## src/rtl/kyber_pkg.sv

```systemverilog
// Shared Kyber constants and the rejection-sampler state encoding.
package kyber_pkg;

    localparam int KYBER_Q = 3329;
    localparam int KYBER_N = 256;
    localparam int BW_DATA = 64;

    typedef enum logic [1:0] {
        ST_IDLE  = 2'd0,
        ST_RUN   = 2'd1,
        ST_DRAIN = 2'd2,
        ST_DONE  = 2'd3
    } state_t;

endpackage

```

## src/rtl/rej_uniform_sampler.sv

```systemverilog
// Kyber uniform rejection sampler: 64-bit squeeze words -> 256 coefficients < Q over valid/ready.
// First coefficient one cycle after the first word; words are held off while the buffer holds > 64 bits.
module rej_uniform_sampler #(
    parameter int BW_DATA = kyber_pkg::BW_DATA,
    parameter int Q       = kyber_pkg::KYBER_Q,
    parameter int N       = kyber_pkg::KYBER_N
) (
    input  logic               i_clk,
    input  logic               i_rstn,
    input  logic               i_start,
    input  logic [BW_DATA-1:0] i_word,
    input  logic               i_word_valid,
    input  logic               i_word_last,
    output logic               o_word_ready,
    output logic [11:0]        o_coef,
    output logic [7:0]         o_coef_idx,
    output logic               o_coef_valid,
    input  logic               i_coef_ready,
    output logic               o_done,
    output logic               o_err
);
    import kyber_pkg::*;

    localparam int NB    = BW_DATA / 8;
    localparam int BUF_W = 2 * BW_DATA;

    state_t             r_state, w_state_nxt;
    logic [BUF_W-1:0]   r_buf, w_buf_nxt, w_buf_shift, w_word_ins;
    logic [BW_DATA-1:0] w_word_le;
    logic [7:0]         r_fill, w_fill_nxt, w_pos;
    logic [8:0]         r_cnt, w_cnt_nxt;
    logic               r_seen_last;
    logic               r_coef_vld;
    logic               r_err;
    logic [11:0]        r_coef;
    logic [7:0]         r_idx;
    logic [11:0]        w_cand;
    logic               w_hs, w_last_hs, w_out_free, w_ext, w_acc, w_starve;

    // Stream byte 0 is the MSB byte of the word; the buffer is LSB-first.
    generate
        for (genvar k = 0; k < NB; k++) begin : g_byte
            assign w_word_le[8*k +: 8] = i_word[BW_DATA-1-8*k -: 8];
        end
    endgenerate

    assign o_word_ready = ((r_state == ST_RUN) || (r_state == ST_DRAIN)) && (r_fill <= 8'(BW_DATA));
    assign w_hs         = o_word_ready && i_word_valid;
    assign w_last_hs    = w_hs && i_word_last;
    assign w_out_free   = !r_coef_vld || i_coef_ready;
    assign w_ext        = (r_state == ST_RUN) && (r_fill >= 8'd12) && (r_cnt < 9'(N)) && w_out_free;
    assign w_cand       = r_buf[11:0];
    assign w_acc        = w_ext && (w_cand < 12'(Q));
    assign w_pos        = w_ext ? (r_fill - 8'd12) : r_fill;
    assign w_buf_shift  = w_ext ? (r_buf >> 12) : r_buf;
    assign w_word_ins   = {{(BUF_W-BW_DATA){1'b0}}, w_word_le} << w_pos;
    assign w_starve     = (r_state == ST_RUN) && r_seen_last && (r_fill < 8'd12)
                          && (r_cnt < 9'(N)) && !w_hs;

    always_comb begin
        w_state_nxt = r_state;
        w_buf_nxt   = r_buf;
        w_fill_nxt  = r_fill;
        w_cnt_nxt   = r_cnt;
        case (r_state)
            ST_IDLE: begin
                if (i_start) begin
                    w_state_nxt = ST_RUN;
                    w_buf_nxt   = '0;
                    w_fill_nxt  = 8'd0;
                    w_cnt_nxt   = 9'd0;
                end
            end
            ST_RUN: begin
                w_buf_nxt  = w_buf_shift | (w_hs ? w_word_ins : '0);
                w_fill_nxt = w_pos + (w_hs ? 8'(BW_DATA) : 8'd0);
                if (w_acc) begin
                    w_cnt_nxt = r_cnt + 9'd1;
                end
                if (w_acc && (r_cnt == 9'(N-1))) begin
                    w_state_nxt = ST_DRAIN;
                    w_buf_nxt   = '0;
                    w_fill_nxt  = 8'd0;
                end else if (w_starve && !r_coef_vld) begin
                    w_state_nxt = ST_DONE;
                end
            end
            ST_DRAIN: begin
                if ((r_seen_last || w_last_hs) && !r_coef_vld) begin
                    w_state_nxt = ST_DONE;
                end
            end
            ST_DONE: begin
                w_state_nxt = ST_IDLE;
            end
            default: begin
                w_state_nxt = ST_IDLE;
            end
        endcase
    end

    always_ff @(posedge i_clk or negedge i_rstn) begin
        if (!i_rstn) begin
            r_state     <= ST_IDLE;
            r_buf       <= '0;
            r_fill      <= 8'd0;
            r_cnt       <= 9'd0;
            r_seen_last <= 1'b0;
            r_err       <= 1'b0;
            r_coef      <= 12'd0;
            r_idx       <= 8'd0;
            r_coef_vld  <= 1'b0;
        end else begin
            r_state <= w_state_nxt;
            r_buf   <= w_buf_nxt;
            r_fill  <= w_fill_nxt;
            r_cnt   <= w_cnt_nxt;
            if ((r_state == ST_IDLE) && i_start) begin
                r_seen_last <= 1'b0;
                r_err       <= 1'b0;
            end else begin
                if (w_last_hs) begin
                    r_seen_last <= 1'b1;
                end
                if (w_starve) begin
                    r_err <= 1'b1;
                end
            end
            // A new load wins over the handshake so valid stays high back-to-back.
            if (w_acc) begin
                r_coef     <= w_cand;
                r_idx      <= r_cnt[7:0];
                r_coef_vld <= 1'b1;
            end else if (r_coef_vld && i_coef_ready) begin
                r_coef_vld <= 1'b0;
            end
        end
    end

    assign o_coef       = r_coef;
    assign o_coef_idx   = r_idx;
    assign o_coef_valid = r_coef_vld;
    assign o_done       = (r_state == ST_DONE);
    assign o_err        = r_err;

endmodule

```

## config.mk

```make
export PLATFORM = asap7
export DESIGN_NAME = rej_uniform_sampler
export DESIGN_NICKNAME = d
export VERILOG_FILES = /design/src/rtl/kyber_pkg.sv /design/src/rtl/rej_uniform_sampler.sv
export SDC_FILE = /design/constraint.sdc
export NUM_CORES = 1
export LEC_CHECK = 0
export ABC_AREA = 1
export BUFFER_PORTS_ARGS = -buffer_cell BUFx4_ASAP7_75t_R
export CELL_PAD_IN_SITES_DETAIL_PLACEMENT = 1
export CELL_PAD_IN_SITES_GLOBAL_PLACEMENT = 1
export CORE_ASPECT_RATIO = 1.5
export CORE_MARGIN = 1.5
export CORE_UTILIZATION = 53
export CORNER = BC
export DETAILED_ROUTE_END_ITERATION = 10
export GPL_TIMING_DRIVEN = 0
export PLACE_DENSITY_LB_ADDON = 0.1
export SLEW_MARGIN = 5
export SYNTH_ARGS = -nofsm -noshare
export SYNTH_HDL_FRONTEND = slang
export SYNTH_SLANG_ARGS = --single-unit
```

## constraint.sdc

```tcl
# times in ps, capacitances in fF
create_clock -name i_clk -period 790 [get_ports i_clk]
set_input_delay 79 -clock i_clk [delete_from_list [all_inputs] [get_ports i_clk]]
set_output_delay 79 -clock i_clk [all_outputs]
set_load 2 [all_outputs]
```

## asap7_excerpts/config.mk

```make
# From asap7/config.mk (excerpt)
# The design's config.mk overrides what is set with ?=.
export DONT_USE_CELLS          = *x1p*_ASAP7* *xp*_ASAP7*
export DONT_USE_CELLS          += SDF* ICG*
export IO_PLACER_H             ?= M4
export IO_PLACER_V             ?= M5
export PLACE_DENSITY ?= 0.60
export MIN_ROUTING_LAYER       ?= M2
export MIN_CLK_ROUTING_LAYER   ?= M4
export MAX_ROUTING_LAYER       ?= M7
```

## asap7_excerpts/tech.lef

```lef
# From asap7/lef/asap7_tech_1x_201209.lef (excerpt)
LAYER M1
  TYPE ROUTING ;
  DIRECTION VERTICAL ;
  PITCH 0.036 ;
  WIDTH 0.018 ;
END M1
LAYER M2
  TYPE ROUTING ;
  DIRECTION HORIZONTAL ;
  WIDTH 0.018 ;
  PITCH 0.045 0.036 ;
END M2
LAYER M3
  TYPE ROUTING ;
  DIRECTION VERTICAL ;
  PITCH 0.036 ;
  WIDTH 0.018 ;
END M3
LAYER M4
  TYPE ROUTING ;
  DIRECTION HORIZONTAL ;
  PITCH 0.048 ;
  WIDTH 0.024 ;
END M4
LAYER M5
  TYPE ROUTING ;
  DIRECTION VERTICAL ;
  PITCH 0.048 ;
  WIDTH 0.024 ;
END M5
LAYER M6
  TYPE ROUTING ;
  DIRECTION HORIZONTAL ;
  PITCH 0.064 ;
  WIDTH 0.032 ;
END M6
LAYER M7
  TYPE ROUTING ;
  DIRECTION VERTICAL ;
  PITCH 0.064 ;
  WIDTH 0.032 ;
  TYPE ROUTING ;
  DIRECTION VERTICAL ;
END M7
# From asap7/lef/asap7sc7p5t_28_R_1x_220121a.lef (excerpt)
SITE asap7sc7p5t
  CLASS CORE ;
  SIZE 0.054 BY 0.270 ;
END asap7sc7p5t
```

## asap7_excerpts/setRC.tcl

```tcl
# From asap7/setRC.tcl (excerpt)
# kohm/um and fF/um, for estimates until the routed wires are extracted.
set_layer_rc -layer M2 -resistance 4.62311E-02 -capacitance 1.84542E-01
set_layer_rc -layer M3 -resistance 3.63251E-02 -capacitance 1.53955E-01
set_layer_rc -layer M4 -resistance 2.03083E-02 -capacitance 1.89434E-01
set_layer_rc -layer M5 -resistance 1.93005E-02 -capacitance 1.71593E-01
set_layer_rc -layer M6 -resistance 1.18619E-02 -capacitance 1.76146E-01
set_layer_rc -layer M7 -resistance 1.25311E-02 -capacitance 1.47030E-01
set_wire_rc -signal -resistance 3.23151E-02 -capacitance 1.73323E-01
set_wire_rc -clock -resistance 5.13971E-02 -capacitance 1.44549E-01
```

## asap7_excerpts/cells.lib

```liberty
/* An excerpt, not the whole library; the values are those that the flow read. It holds, for a
   selection of cell families, the type with the most total area after synthesis (run 1). Some cells
   of the worst setup path after layout (run 1) are included. Some of that path's arcs have their
   delay table, with only the index points near the path's slews and loads. Units and nominal
   conditions, the same in each file, are given once. Other cells, attributes and tables are
   omitted. */
/* asap7/lib/NLDM/asap7sc7p5t_AO_RVT_FF_nldm_211120.lib.gz */
library (asap7sc7p5t_AO_RVT_FF_nldm_211120) {
  delay_model : table_lookup;
  capacitive_load_unit (1,ff);
  leakage_power_unit : "1pW";
  time_unit : "1ps";
  voltage_unit : "1V";
  input_threshold_pct_fall : 50;
  input_threshold_pct_rise : 50;
  nom_temperature : 0;
  nom_voltage : 0.77;
  output_threshold_pct_fall : 50;
  output_threshold_pct_rise : 50;
  slew_lower_threshold_pct_fall : 10;
  slew_lower_threshold_pct_rise : 10;
  slew_upper_threshold_pct_fall : 90;
  slew_upper_threshold_pct_rise : 90;
  operating_conditions (PVT_0P77V_0C) {
    process : 1;
    temperature : 0;
    voltage : 0.77;
  }
  lu_table_template (delay_template_7x7_x1) {
    variable_1 : input_net_transition;
    variable_2 : total_output_net_capacitance;
  }
  cell (AOI21x1_ASAP7_75t_R) {
    area : 0.11664;
    leakage_power () {
      value : 80.7926;
    }
    pin (Y) {
      direction : output;
      function : "(!A1 * !B) + (!A2 * !B)";
      timing () {
        related_pin : "A2";
        timing_sense : negative_unate;
        timing_type : combinational;
        cell_rise (delay_template_7x7_x1) {
          index_1 ("20, 40, 80");
          index_2 ("0.72, 1.44");
          values ( \
            "10.5845, 12.7651", \
            "13.1869, 15.8286", \
            "17.0023, 20.3459" \
          );
        }
      }
    }
    pin (A1) {
      direction : input;
      capacitance : 1.23979;
    }
    pin (A2) {
      direction : input;
      capacitance : 1.08977;
    }
    pin (B) {
      direction : input;
      capacitance : 1.24162;
    }
  }
}
/* asap7/lib/NLDM/asap7sc7p5t_INVBUF_RVT_FF_nldm_220122.lib.gz */
library (asap7sc7p5t_INVBUF_RVT_FF_nldm_211120) {
  lu_table_template (delay_template_7x7_x1) {
    variable_1 : input_net_transition;
    variable_2 : total_output_net_capacitance;
  }
  cell (BUFx2_ASAP7_75t_R) {
    area : 0.0729;
    pin (Y) {
      direction : output;
      function : "A";
      timing () {
        related_pin : "A";
        timing_sense : positive_unate;
        timing_type : combinational;
        cell_rise (delay_template_7x7_x1) {
          index_1 ("20, 40");
          index_2 ("11.52, 23.04");
          values ( \
            "31.2509, 46.5124", \
            "35.1222, 50.3904" \
          );
        }
      }
    }
    pin (A) {
      direction : input;
      capacitance : 0.577042;
    }
  }
  cell (INVx1_ASAP7_75t_R) {
    area : 0.04374;
    pin (Y) {
      direction : output;
      function : "!A";
      timing () {
        related_pin : "A";
        timing_sense : negative_unate;
        timing_type : combinational;
        cell_rise (delay_template_7x7_x1) {
          index_1 ("20, 40");
          index_2 ("2.88, 5.76");
          values ( \
            "16.0743, 23.6779", \
            "21.4407, 30.6086" \
          );
        }
      }
    }
    pin (A) {
      direction : input;
      capacitance : 0.683716;
    }
  }
}
/* asap7/lib/NLDM/asap7sc7p5t_OA_RVT_FF_nldm_211120.lib.gz */
library (asap7sc7p5t_OA_RVT_FF_nldm_211120) {
  lu_table_template (delay_template_7x7_x1) {
    variable_1 : input_net_transition;
    variable_2 : total_output_net_capacitance;
  }
  cell (OAI21x1_ASAP7_75t_R) {
    area : 0.11664;
    leakage_power () {
      value : 91.5746;
    }
    pin (Y) {
      direction : output;
      function : "(!A1 * !A2) + (!B)";
      timing () {
        related_pin : "A1";
        timing_sense : negative_unate;
        timing_type : combinational;
        cell_rise (delay_template_7x7_x1) {
          index_1 ("20, 40");
          index_2 ("0.72, 1.44, 2.88");
          values ( \
            "11.6419, 13.9745, 17.9575", \
            "15.0582, 18.0923, 23.2044" \
          );
        }
      }
    }
    pin (A1) {
      direction : input;
      capacitance : 1.23921;
    }
    pin (A2) {
      direction : input;
      capacitance : 1.07892;
    }
    pin (B) {
      direction : input;
      capacitance : 1.37889;
    }
  }
}
/* asap7/lib/NLDM/asap7sc7p5t_SIMPLE_RVT_FF_nldm_211120.lib.gz */
library (asap7sc7p5t_SIMPLE_RVT_FF_nldm_250407) {
  lu_table_template (delay_template_7x7) {
    variable_1 : input_net_transition;
    variable_2 : total_output_net_capacitance;
  }
  cell (NAND2x1_ASAP7_75t_R) {
    area : 0.08748;
    cell_leakage_power : 73.0228;
    leakage_power () {
      value : 73.0228;
    }
    pin (Y) {
      direction : output;
      function : "(!A) + (!B)";
    }
    pin (A) {
      direction : input;
      capacitance : 1.07898;
    }
    pin (B) {
      direction : input;
      capacitance : 1.08055;
    }
  }
  cell (NAND3x1_ASAP7_75t_R) {
    area : 0.16038;
    pin (Y) {
      direction : output;
      function : "(!A) + (!B) + (!C)";
      timing () {
        related_pin : "B";
        timing_sense : negative_unate;
        timing_type : combinational;
        cell_rise (delay_template_7x7) {
          index_1 ("20, 40, 80, 160");
          index_2 ("2.88, 5.76, 11.52");
          values ( \
            "20.2144, 28.0145, 43.3992", \
            "26.4983, 34.9429, 50.3349", \
            "35.8244, 46.7316, 64.3232", \
            "49.5205, 63.8325, 86.8604" \
          );
        }
      }
    }
    pin (A) {
      direction : input;
      capacitance : 1.42068;
    }
    pin (B) {
      direction : input;
      capacitance : 1.38196;
    }
    pin (C) {
      direction : input;
      capacitance : 1.33341;
    }
  }
  cell (NOR2x1_ASAP7_75t_R) {
    area : 0.08748;
    cell_leakage_power : 45.8729;
    leakage_power () {
      value : 45.8729;
    }
    pin (Y) {
      direction : output;
      function : "(!A * !B)";
    }
    pin (A) {
      direction : input;
      capacitance : 1.08944;
    }
    pin (B) {
      direction : input;
      capacitance : 1.10419;
    }
  }
}
/* asap7/lib/NLDM/asap7sc7p5t_SEQ_RVT_FF_nldm_220123.lib */
library (asap7sc7p5t_SEQ_RVT_FF_nldm_220123) {
  lu_table_template (delay_template_7x7) {
    variable_1 : input_net_transition;
    variable_2 : total_output_net_capacitance;
  }
  cell (DFFASRHQNx1_ASAP7_75t_R) {
    area : 0.37908;
    leakage_power () {
      value : 190.671;
    }
    pin (QN) {
      direction : output;
      function : "IQN";
      timing () {
        related_pin : "CLK";
        timing_sense : non_unate;
        timing_type : rising_edge;
        cell_fall (delay_template_7x7) {
          index_1 ("5, 10, 20");
          index_2 ("1.44, 2.88, 5.76");
          values ( \
            "40.4407, 46.7566, 56.3899", \
            "41.9779, 48.2945, 57.9249", \
            "44.7739, 51.0991, 60.73" \
          );
        }
      }
    }
    pin (CLK) {
      direction : input;
      capacitance : 0.503152;
    }
    pin (D) {
      direction : input;
      capacitance : 0.623429;
    }
    pin (RESETN) {
      direction : input;
      capacitance : 0.802909;
    }
    pin (SETN) {
      direction : input;
      capacitance : 1.16446;
    }
    ff (IQN,IQNN) {
      clear : "!SETN";
      clocked_on : "CLK";
      next_state : "!D";
      preset : "!RESETN";
    }
  }
}
```

Cells and area after synthesis (run 1), for the excerpt's cell types
cells by type
  library cell      number  area (sq um)
  DFFASRHQNx1       168     63.685
  OAI21x1           364     42.457
  AOI21x1           221     25.777
  NOR2x1            243     21.258
  NAND2x1           217     18.983
  INVx1             214     9.360
  BUFx2             85      6.196
  NAND3x1           16      2.566
  other types (29)  378     38.433
  all cells         1906    228.716

Cell delays on the worst setup path of the routed design (run 1)
With extracted wires. A load is pins plus wire; the timer also models wire resistance, so a delay can differ from the table's value at that load.

launch
  path type = register -> register
  launch clock arrival = 61.2 ps

arc by arc
  library cell  pins     edge in and out  input wire delay (ps)  slew at the input (ps)  load (fF)  cell delay (ps)  output arrival (ps)
  DFFASRHQNx1   CLK->QN  rise->fall       0.0                    11.4                    4.60       54.2             115.4
  INVx1         A->Y     fall->rise       0.4                    37.2                    3.43       22.3             138.2
  NOR2x1        B->Y     rise->fall       0.2                    29.1                    5.92       25.2             163.6
  NAND3x1       B->Y     fall->rise       0.8                    40.6                    4.38       30.7             195.1
  OAI21x1       A2->Y    rise->fall       0.9                    41.2                    6.45       24.0             219.9
  NAND2x1       A->Y     fall->rise       1.3                    39.4                    1.49       19.6             240.8
  BUFx3         A->Y     rise->rise       0.1                    21.1                    12.41      25.9             266.9
  BUFx2         A->Y     rise->rise       0.6                    29.5                    14.30      31.8             299.3
  NOR2x1        B->Y     rise->fall       10.3                   58.6                    3.08       23.1             332.7
  OAI21x1       A1->Y    fall->rise       0.7                    29.1                    1.86       17.1             350.5
  AOI21x1       A2->Y    rise->fall       0.2                    21.1                    3.58       14.5             365.1
  OAI21x1       A1->Y    fall->rise       1.4                    27.2                    1.19       14.5             381.1
  NAND2x1       A->Y     rise->fall       0.1                    17.1                    5.60       16.6             397.8
  AOI21x1       A2->Y    fall->rise       3.4                    32.6                    1.19       13.8             414.9
  OAI21x1       A2->Y    rise->fall       0.1                    16.1                    0.70       7.8              422.8

at the end point
  data arrival time = 422.9 ps
  data required time = 843.9 ps
  path slack = 421.0 ps

==> results.ini, run 1 <==
[outcome]
status = finished, final reports clean

[die]
die_area_sq_um = 567.7
die_h_microns = 28.44
core-area_sq_um = 424.4
io_pins = 94
start_util = 0.5389
fp-row-count = 93
die_w_microns = 19.96

[grt]
grt_remaining_overflow = 0
grt_pass1_vias = 17650
grt_max_degree = 53
grt.total_usage = 0.1674
grt_first_pass_wirelength_microns = 11350

[sta]
period_share = 0.4671
slew_viol_final = 0
setup_tns_ps = 0
hold_viol = 0
max_freq_ghz = 2.710
final.setup_skew_ps = 7.025
setup_viol = 0
maxSlewHeadroom = 0.6613
rsz0062_at_grt = no
tightest_slew_ps = 108.4
fin_crit_ps = 369.0

[setup_path]
required_ps = 844
path_cells = INVx1 -> NOR2x1 -> NAND3x1 -> OAI21x1 -> NAND2x1 -> BUFx3 -> BUFx2 -> NOR2x1 -> OAI21x1 -> AOI21x1 -> OAI21x1 -> NAND2x1 -> AOI21x1 -> OAI21x1
end_kind = flip-flop
cp-start-kind = flip-flop
cp_num_buf_inv = 3
max_stage_delay_ps = 54
critical_path.slowest_cell = DFFASRHQNx1
cp_max_fo = 10
critPathTopFamily = simple AND/OR/NAND/NOR gates
crit_top_cell = OAI21x1
path_class = flip-flop to flip-flop
cp.arrival_ps = 423

[clocking]
postCtsHoldBufs = 0
cts_max_level = 4
cts_buffers = 17
numClockSinks = 168
cts_resized = 0
cts-root-buf = BUFx8
path_clk_slew_ps = 11
cts_tree = done
cts_setup_buffers = 0
clk_latency_ps = 63
clk_path_buf_depth = 2

[placement]
numPortBuffers = 93
place.detailed.hpwl_microns = 6671
gp_congestion = 0.6493

[synth]
yosysUniqueCellTypes = 37
synthFlopType = DFFASRHQNx1
synth_commonest_cells = OAI21x1, NOR2x1, AOI21x1
ys_seq_area_frac = 0.2784
ys_ff_latch = 168
synth_comb_area_leader = compound AO/OA/AOI/OAI gates
yosys_warnings = 1
yosysMostFrequentCell = OAI21x1
yosys.area_share.adder = 0
synthSimpleGateAreaFrac = 0.2273
synth_compound_area_frac = 0.4013
syn-cell-area_sq_um = 228.7
synth_top_area_frac = 0.2784
synth_area_leaders = DFFASRHQNx1, OAI21x1, AOI21x1
syn_inst = 1906
async_flop_share = 1.000
syn_avg_cell_area_sq_um = 0.1200
yosysTopAreaCell = DFFASRHQNx1
synth_xor_area_frac = 0.003506

[layout]
syn_to_final_growth_pct = 13.51
nNetsFinal = 2258
drive_gt1_frac = 0.1677
antenna_cells = 0
nFillCells = 3355

[detailed_routing]
drc = 0
vias = 19180
drt_iter0_drc = 304
routed_wl_microns = 7927
vias_per_cell = 8.036
drt-pass1-iter-count = 6
postRouteAntennaNets = 0
avgRoutedWirePerCell_microns = 3.321

[job]
cap_violations = 0

[min_path]
hold_class = input port to asynchronous set/reset pin

-- path summary, 6_finish.rpt --
check	start	end	slack (ps)	cells past startpoint
min reg2reg	r_buf[80]	r_buf[80]	38	1
min	i_rstn	r_buf[46]	24	1
max reg2reg	r_state[1]	r_buf[60]	421	14
min in group i_clk	r_buf[80]	r_buf[80]	38	1
max in group asynchronous	i_rstn	r_buf[70]	638	4
max	r_state[1]	r_buf[60]	421	14
-- registers in the layout, indices dropped and copies added, names as in the netlist --
| register | count |
|---|---|
| o_coef_idx | 8 |
| o_coef | 12 |
| r_fill | 6 |
| r_cnt | 9 |
| r_buf | 128 |
| r_seen_last | 1 |
| o_err | 1 |
| r_state | 2 |
| o_coef_valid | 1 |
-- per-stage QoR --
step | instance area (sq um) | hold WS, ps | cells | util | setup WS [ps]
6_report | 259.6 | 23.82 | 2387 | 0.6117 | 421.0
5_1_grt | 259.6 | 27.14 | 2387 | 0.6117 | 413.5
4_1_cts | 259.6 | 28.04 | 2387 | 0.6117 | 427.3
3_5_place_dp | 251.9 | 38.15 | 2355 | 0.5935 | 416.3
3_3_place_gp | 250.9 | 37.95 | 2352 | 0.5913 | 417.7
2_1_floorplan | 236.0 | 36.84 | 2073 | - | 476.6
-- area by class of cell --
class / instances / area, sq um / share of cell area
buffer: 132 / 10.73 / 0.04133
clock buffer: 19 / 5.555 / 0.02140
clock inverter: 13 / 2.158 / 0.008312
inverter: 219 / 9.681 / 0.03729
multi-input combinational: 1386 / 144.6 / 0.5569
sequential: 168 / 63.69 / 0.2453
tap: 186 / 5.424 / 0.02089
tie: 168 / 7.348 / 0.02831
timing repair buffer: 96 / 10.45 / 0.04027
-- layout by cell type (no fill, tap or decap), types with 34 or more instances in the layout --
cell type / instances
NOR2x1: 243
AOI21x1: 221
DFFASRHQNx1: 168
NAND2x1: 217
INVx1: 214
AO21x1: 131
OA21x2: 54
BUFx3: 35
AND3x1: 34
OAI21x1: 364
BUFx4: 94
TIEHIx1: 168
BUFx2: 86
-- cell families after synthesis --
| family | Yosys count |
|---|---|
| DFF | 168 |
| buffers and inverters | 351 |
| AOI/OAI and AO/OA | 816 |
| xor gates and xnor gates | 5 |
| and+or+nand+nor | 565 |
| other | 1 |
-- routing by layer --
layer	routed length, microns	part of all wire	GRT usage	vias to the layer above
M6	0	0	0	0
M4	802	0.10	0.03463	201
M1	-	-	-	6712
M2	2238	0.28	0.3098	10870
M5	566	0.071	0.07831	0
M7	0	0	0	-
M3	4320	0.54	0.3875	1403
Power of run 1 is left out: the tool's default activity adds up to more than one toggle a clock period on the data nets, which glitch-free logic cannot reach.
==> run 2, diff against run 1 <==
Settings changed: CORE_UTILIZATION 53 to 45.
Clock period 790 ps to 330 ps, I/O delays scaled along.
==> results.ini, run 2 (synthesis results as in run 1) <==
[outcome]
status = finished, final reports clean

[die]
fp-row-count = 101
die_w_microns = 21.41
start_util = 0.4568
die_area_sq_um = 655.3
io_pins = 94
core-area_sq_um = 500.7
die_h_microns = 30.61

[detailed_routing]
wl_m4_microns = 659
drt-pass1-iter-count = 5
avgRoutedWirePerCell_microns = 3.344
drt_iter0_drc = 313
routed_wl_microns = 8193
vias = 19210
wl_m3_microns = 4493
wl_m2_microns = 2532
drc = 0
vias_per_cell = 7.841
postRouteAntennaNets = 0

[sta]
maxSlewHeadroom = 0.4871
slew_viol_final = 0
max_freq_ghz = 3.031
hold_viol = 0
rsz0062_at_grt = yes
final.setup_skew_ps = 10.44
period_share = 0.9997
setup_viol = 0
setup_tns_ps = 0
fin_crit_ps = 329.9
tightest_slew_ps = 164.1

[placement]
placed_cells = 2370
numPortBuffers = 93
gp_congestion = 0.6672
placed_area_sq_um = 252.0
place.detailed.hpwl_microns = 6917

[setup_path]
required_ps = 375
critical_path.slowest_cell = DFFASRHQNx1
max_stage_delay_ps = 42
path_cells = BUFx6f -> NOR2x2 -> NOR2x2 -> NAND2x2 -> NAND2x2 -> INVx2 -> NAND2x1 -> XOR2x2 -> BUFx2 -> AOI21x1 -> NAND2x1 -> NAND2x1 -> AOI21x1 -> OAI21x1
cp_num_buf_inv = 3
reg2reg_from = r_fill[2]
path_class = flip-flop to flip-flop
end_kind = flip-flop
ff2ff_setup_slack_ps = 0.1
cp_max_fo = 10
rr_worst_depth = 14
crit_top_cell = NAND2x1
critPathTopFamily = simple AND/OR/NAND/NOR gates
cp.arrival_ps = 375
worstReg2RegEnd = r_buf[107]
cp-start-kind = flip-flop

[clocking]
cts_max_level = 4
cts_tree = done
numClockSinks = 168
cts-root-buf = BUFx8
clk_latency_ps = 65
clk_path_buf_depth = 2
path_clk_slew_ps = 12
cts_buffers = 17

[grt]
grt_first_pass_wirelength_microns = 11520
grt_pass1_vias = 17310
grt_max_degree = 68
grt.total_usage = 0.1493
grt_remaining_overflow = 0

[layout]
syn_to_final_growth_pct = 17.08
drive_gt1_frac = 0.1997
antenna_cells = 0
layout_commonest_cell = OAI21x1
mostFrequentLayoutCells = OAI21x1, NOR2x1, AOI21x1
nNetsFinal = 2305
fin_area_sq_um = 267.8
top_register = r_buf
largest_reg_flops = 128
stdcell_count = 2450

[min_path]
hold_depth = 3
hold_class = input port to flip-flop
hp-start = i_coef_ready
holdPathEnd = o_coef_valid

[job]
cap_violations = 0

run 2: timing repair:
| item | in CTS | in global routing |
|---|---|---|
| gates resized for setup | 26 | 76 |
| setup buffers | 14 | 27 |
| setup endpoints to repair | 130 | 114 |
| hold endpoints to repair | 42 | 0 |
| pin swaps | 3 | 17 |
| cloned | 0 | 3 |
| hold buffers | 4 | 0 |
run 2: worst max-delay path by stage:
stage                       endpoint  cells past startpoint  startpoint
after floorplan            r_buf[18]                     13  r_state[0]
after global placement    r_buf[120]                     13  r_state[0]
after detailed placement  r_buf[123]                     13  r_state[0]
after CTS                  r_buf[58]                     14  r_state[1]
after global routing       r_buf[64]                     15   r_fill[2]
final                     r_buf[107]                     14   r_fill[2]
run 2: layout make-up:
type | count | area, sq um
clock buffers | 21 | 6.124
repair buffers | 141 | 14.45
plain buffers | 132 | 12.36
fillers | 3699 | 232.9
clock inverters | 11 | 1.239
tie cells | 168 | 7.348
flip-flops and latches | 168 | 63.69
well taps | 202 | 5.890
multi-input cells | 1388 | 147.0
inverters | 219 | 9.725
run 2: worst register-to-register path, stage delays in order (launching register included):
cell and delay [ps]:
DFFASRHQNx1 42, BUFx6f 19, NOR2x2 15, NOR2x2 13, NAND2x2 15, NAND2x2 18
INVx2 14, NAND2x1 16, XOR2x2 28, BUFx2 35, AOI21x1 38, NAND2x1 14
NAND2x1 24, AOI21x1 12, OAI21x1 10
run 2: metal layers:
metal  vias to the layer above  track usage  part of all wire
M4                         175      0.02864             0.080
M6                           2            0                 0
M1                        6805            -                 -
M2                       11080       0.2860              0.31
M3                        1145       0.3427              0.55
M5                           2      0.06399             0.062
M7                           -            0                 0
run 2: per-stage QoR:
stage / hold WS (ps) / setup WS (ps) / utilization
after floorplan: 16.10 / 21.71 / -
after global placement: 38.00 / -29.43 / 0.5021
after detailed placement: 38.11 / -30.79 / 0.5034
after CTS: 2.918 / -2.266 / 0.5233
after global routing: 3.347 / -4.878 / 0.5348
final: 3.635 / 0.09626 / 0.5348
Power of run 2 is left out for the same reason.
==> run 3, diff against run 2 <==
Settings changed: BUFFER_PORTS_ARGS -buffer_cell BUFx4_ASAP7_75t_R to default, CORE_UTILIZATION 45 to 46, DONT_BUFFER_PORTS from default to 1.
==> results.ini, run 3 (synthesis results as in run 1) <==
[outcome]
status = finished, final reports clean

[placement]
numPortBuffers = 0
pre_cts_ws_ps = -31.10
gp_congestion = 0.6588
place.detailed.hpwl_microns = 6782
placed_cells = 2273

[sta]
max_freq_ghz = 3.057
fin_crit_ps = 327.1
rsz0062_at_grt = yes
tightest_slew_ps = 213.0
period_share = 0.9913
hold_viol = 0
setup_viol = 0
final.setup_skew_ps = 8.877
maxSlewHeadroom = 0.3343
fin_ws_ps = 2.875
slew_viol_final = 0

[setup_path]
end_kind = flip-flop
required_ps = 374
rr_worst_depth = 16
reg2reg_from = r_fill[2]
worstReg2RegEnd = r_buf[85]
cp.arrival_ps = 371
ff2ff_setup_slack_ps = 3
path_class = flip-flop to flip-flop
cp_max_fo = 10
cp-start-kind = flip-flop
startpoint = r_fill[2]
crit_end = r_buf[85]

[clocking]
cts_tree = done
clk_path_buf_depth = 2
cts_max_level = 4
clk_latency_ps = 65
cts_buffers = 17
numClockSinks = 168
path_clk_slew_ps = 14
cts-root-buf = BUFx8

[die]
core-area_sq_um = 489.9
fp-row-count = 100
die_h_microns = 30.31
die_w_microns = 21.21
start_util = 0.4669
io_pins = 94
die_area_sq_um = 642.7

[grt]
grt_pass1_vias = 17100
grt.total_usage = 0.1496
grt_first_pass_wirelength_microns = 11410
grt_max_degree = 166
grt_remaining_overflow = 0

[layout]
layout_commonest_cell = OAI21x1
drive_gt1_frac = 0.1648
largest_reg_flops = 128
antenna_cells = 0
nNetsFinal = 2217
top_register = r_buf
syn_to_final_growth_pct = 13.48
stdcell_count = 2360
mostFrequentLayoutCells = OAI21x1, NOR2x1, AOI21x1
nFillCells = 3590

[detailed_routing]
drt_iter0_drc = 332
vias_per_cell = 8.004
vias = 18890
routed_wl_microns = 8150
drc = 0
postRouteAntennaNets = 0
avgRoutedWirePerCell_microns = 3.453
drt-pass1-iter-count = 4

[min_path]
hold_class = input port to flip-flop

[job]
cap_violations = 0

## run 3: cell types whose count changed in the layout (fill, tap and decap cells not counted), sizes merged
| cell | before | now |
|---|---|---|
| BUF | 294 | 204 |
| CKINVDC | 1 | 10 |
| INV | 229 | 224 |
| NAND2 | 225 | 224 |
| NOR2 | 249 | 248 |
## run 3: through the flow
step                      area [sq um]  hold WS [ps]  TNS, ps  utilization
after floorplan                  236.0         16.10        0            -
after global placement           241.9         28.18    -2000       0.4937
after detailed placement         241.9         28.09    -2397       0.4937
after CTS                        254.6       0.02914   -2.013       0.5197
after global routing             259.5         1.504   -49.62       0.5298
final                            259.5         2.700        0       0.5298
## run 3: worst min-delay path by stage
stage / endpoint / slack, ps / cells past startpoint / startpoint
final: r_seen_last / 3 / 3 / i_word_last
after global routing: r_seen_last / 2 / 3 / i_word_last
after CTS: r_buf[120] / 0.03 / 5 / i_word[4]
after detailed placement: r_buf[49] / 28 / 0 / i_rstn
after global placement: r_buf[49] / 28 / 0 / i_rstn
after floorplan: o_coef[0] / 16 / 0 / i_rstn
## run 3: area by class of cell
| cell class | count | area (sq um) | area share |
|---|---|---|---|
| well taps | 200 | 5.832 | 0.02247 |
| tie cells | 168 | 7.348 | 0.02831 |
| repair buffers | 55 | 5.220 | 0.02011 |
| clock inverters | 15 | 3.791 | 0.01461 |
| flip-flops and latches | 168 | 63.69 | 0.2454 |
| multi-input cells | 1386 | 146.1 | 0.5631 |
| plain buffers | 132 | 12.51 | 0.04820 |
| clock buffers | 17 | 5.307 | 0.02045 |
| inverters | 219 | 9.710 | 0.03741 |
## run 3: what timing repair did
| item | in CTS | in global routing |
|---|---|---|
| pin swaps | 7 | 16 |
| setup buffers | 15 | 27 |
| endpoints found under the hold margin | 173 | 1 |
| cloned | 0 | 1 |
| endpoints found under the setup margin | 129 | 123 |
| hold buffers | 10 | 1 |
## run 3: worst max-delay path: stages, from the launching register on
cell,delay (ps)
DFFASRHQNx1,43
BUFx6f,17
NOR2x2,12
NOR2x2,13
NAND2x2,15
NAND2x2,21
INVx2,13
NAND2x1,15
XOR2x2,26
BUFx3,16
BUFx3,22
AOI21x1,20
INVx1,10
NAND2x1,17
AND2x2,19
OAI21x1,9
OAI21x1,7
## run 3: layer usage
layer	vias up	wire, microns	GRT usage	share of wire
M1	6628	-	-	-
M7	-	47	0.007244	0.0058
M3	1194	4435	0.3389	0.54
M5	6	464	0.06004	0.057
M2	10870	2497	0.2899	0.31
M4	189	704	0.03020	0.086
M6	6	1	0.0001888	0.00012
Power of run 3 is left out for the same reason.
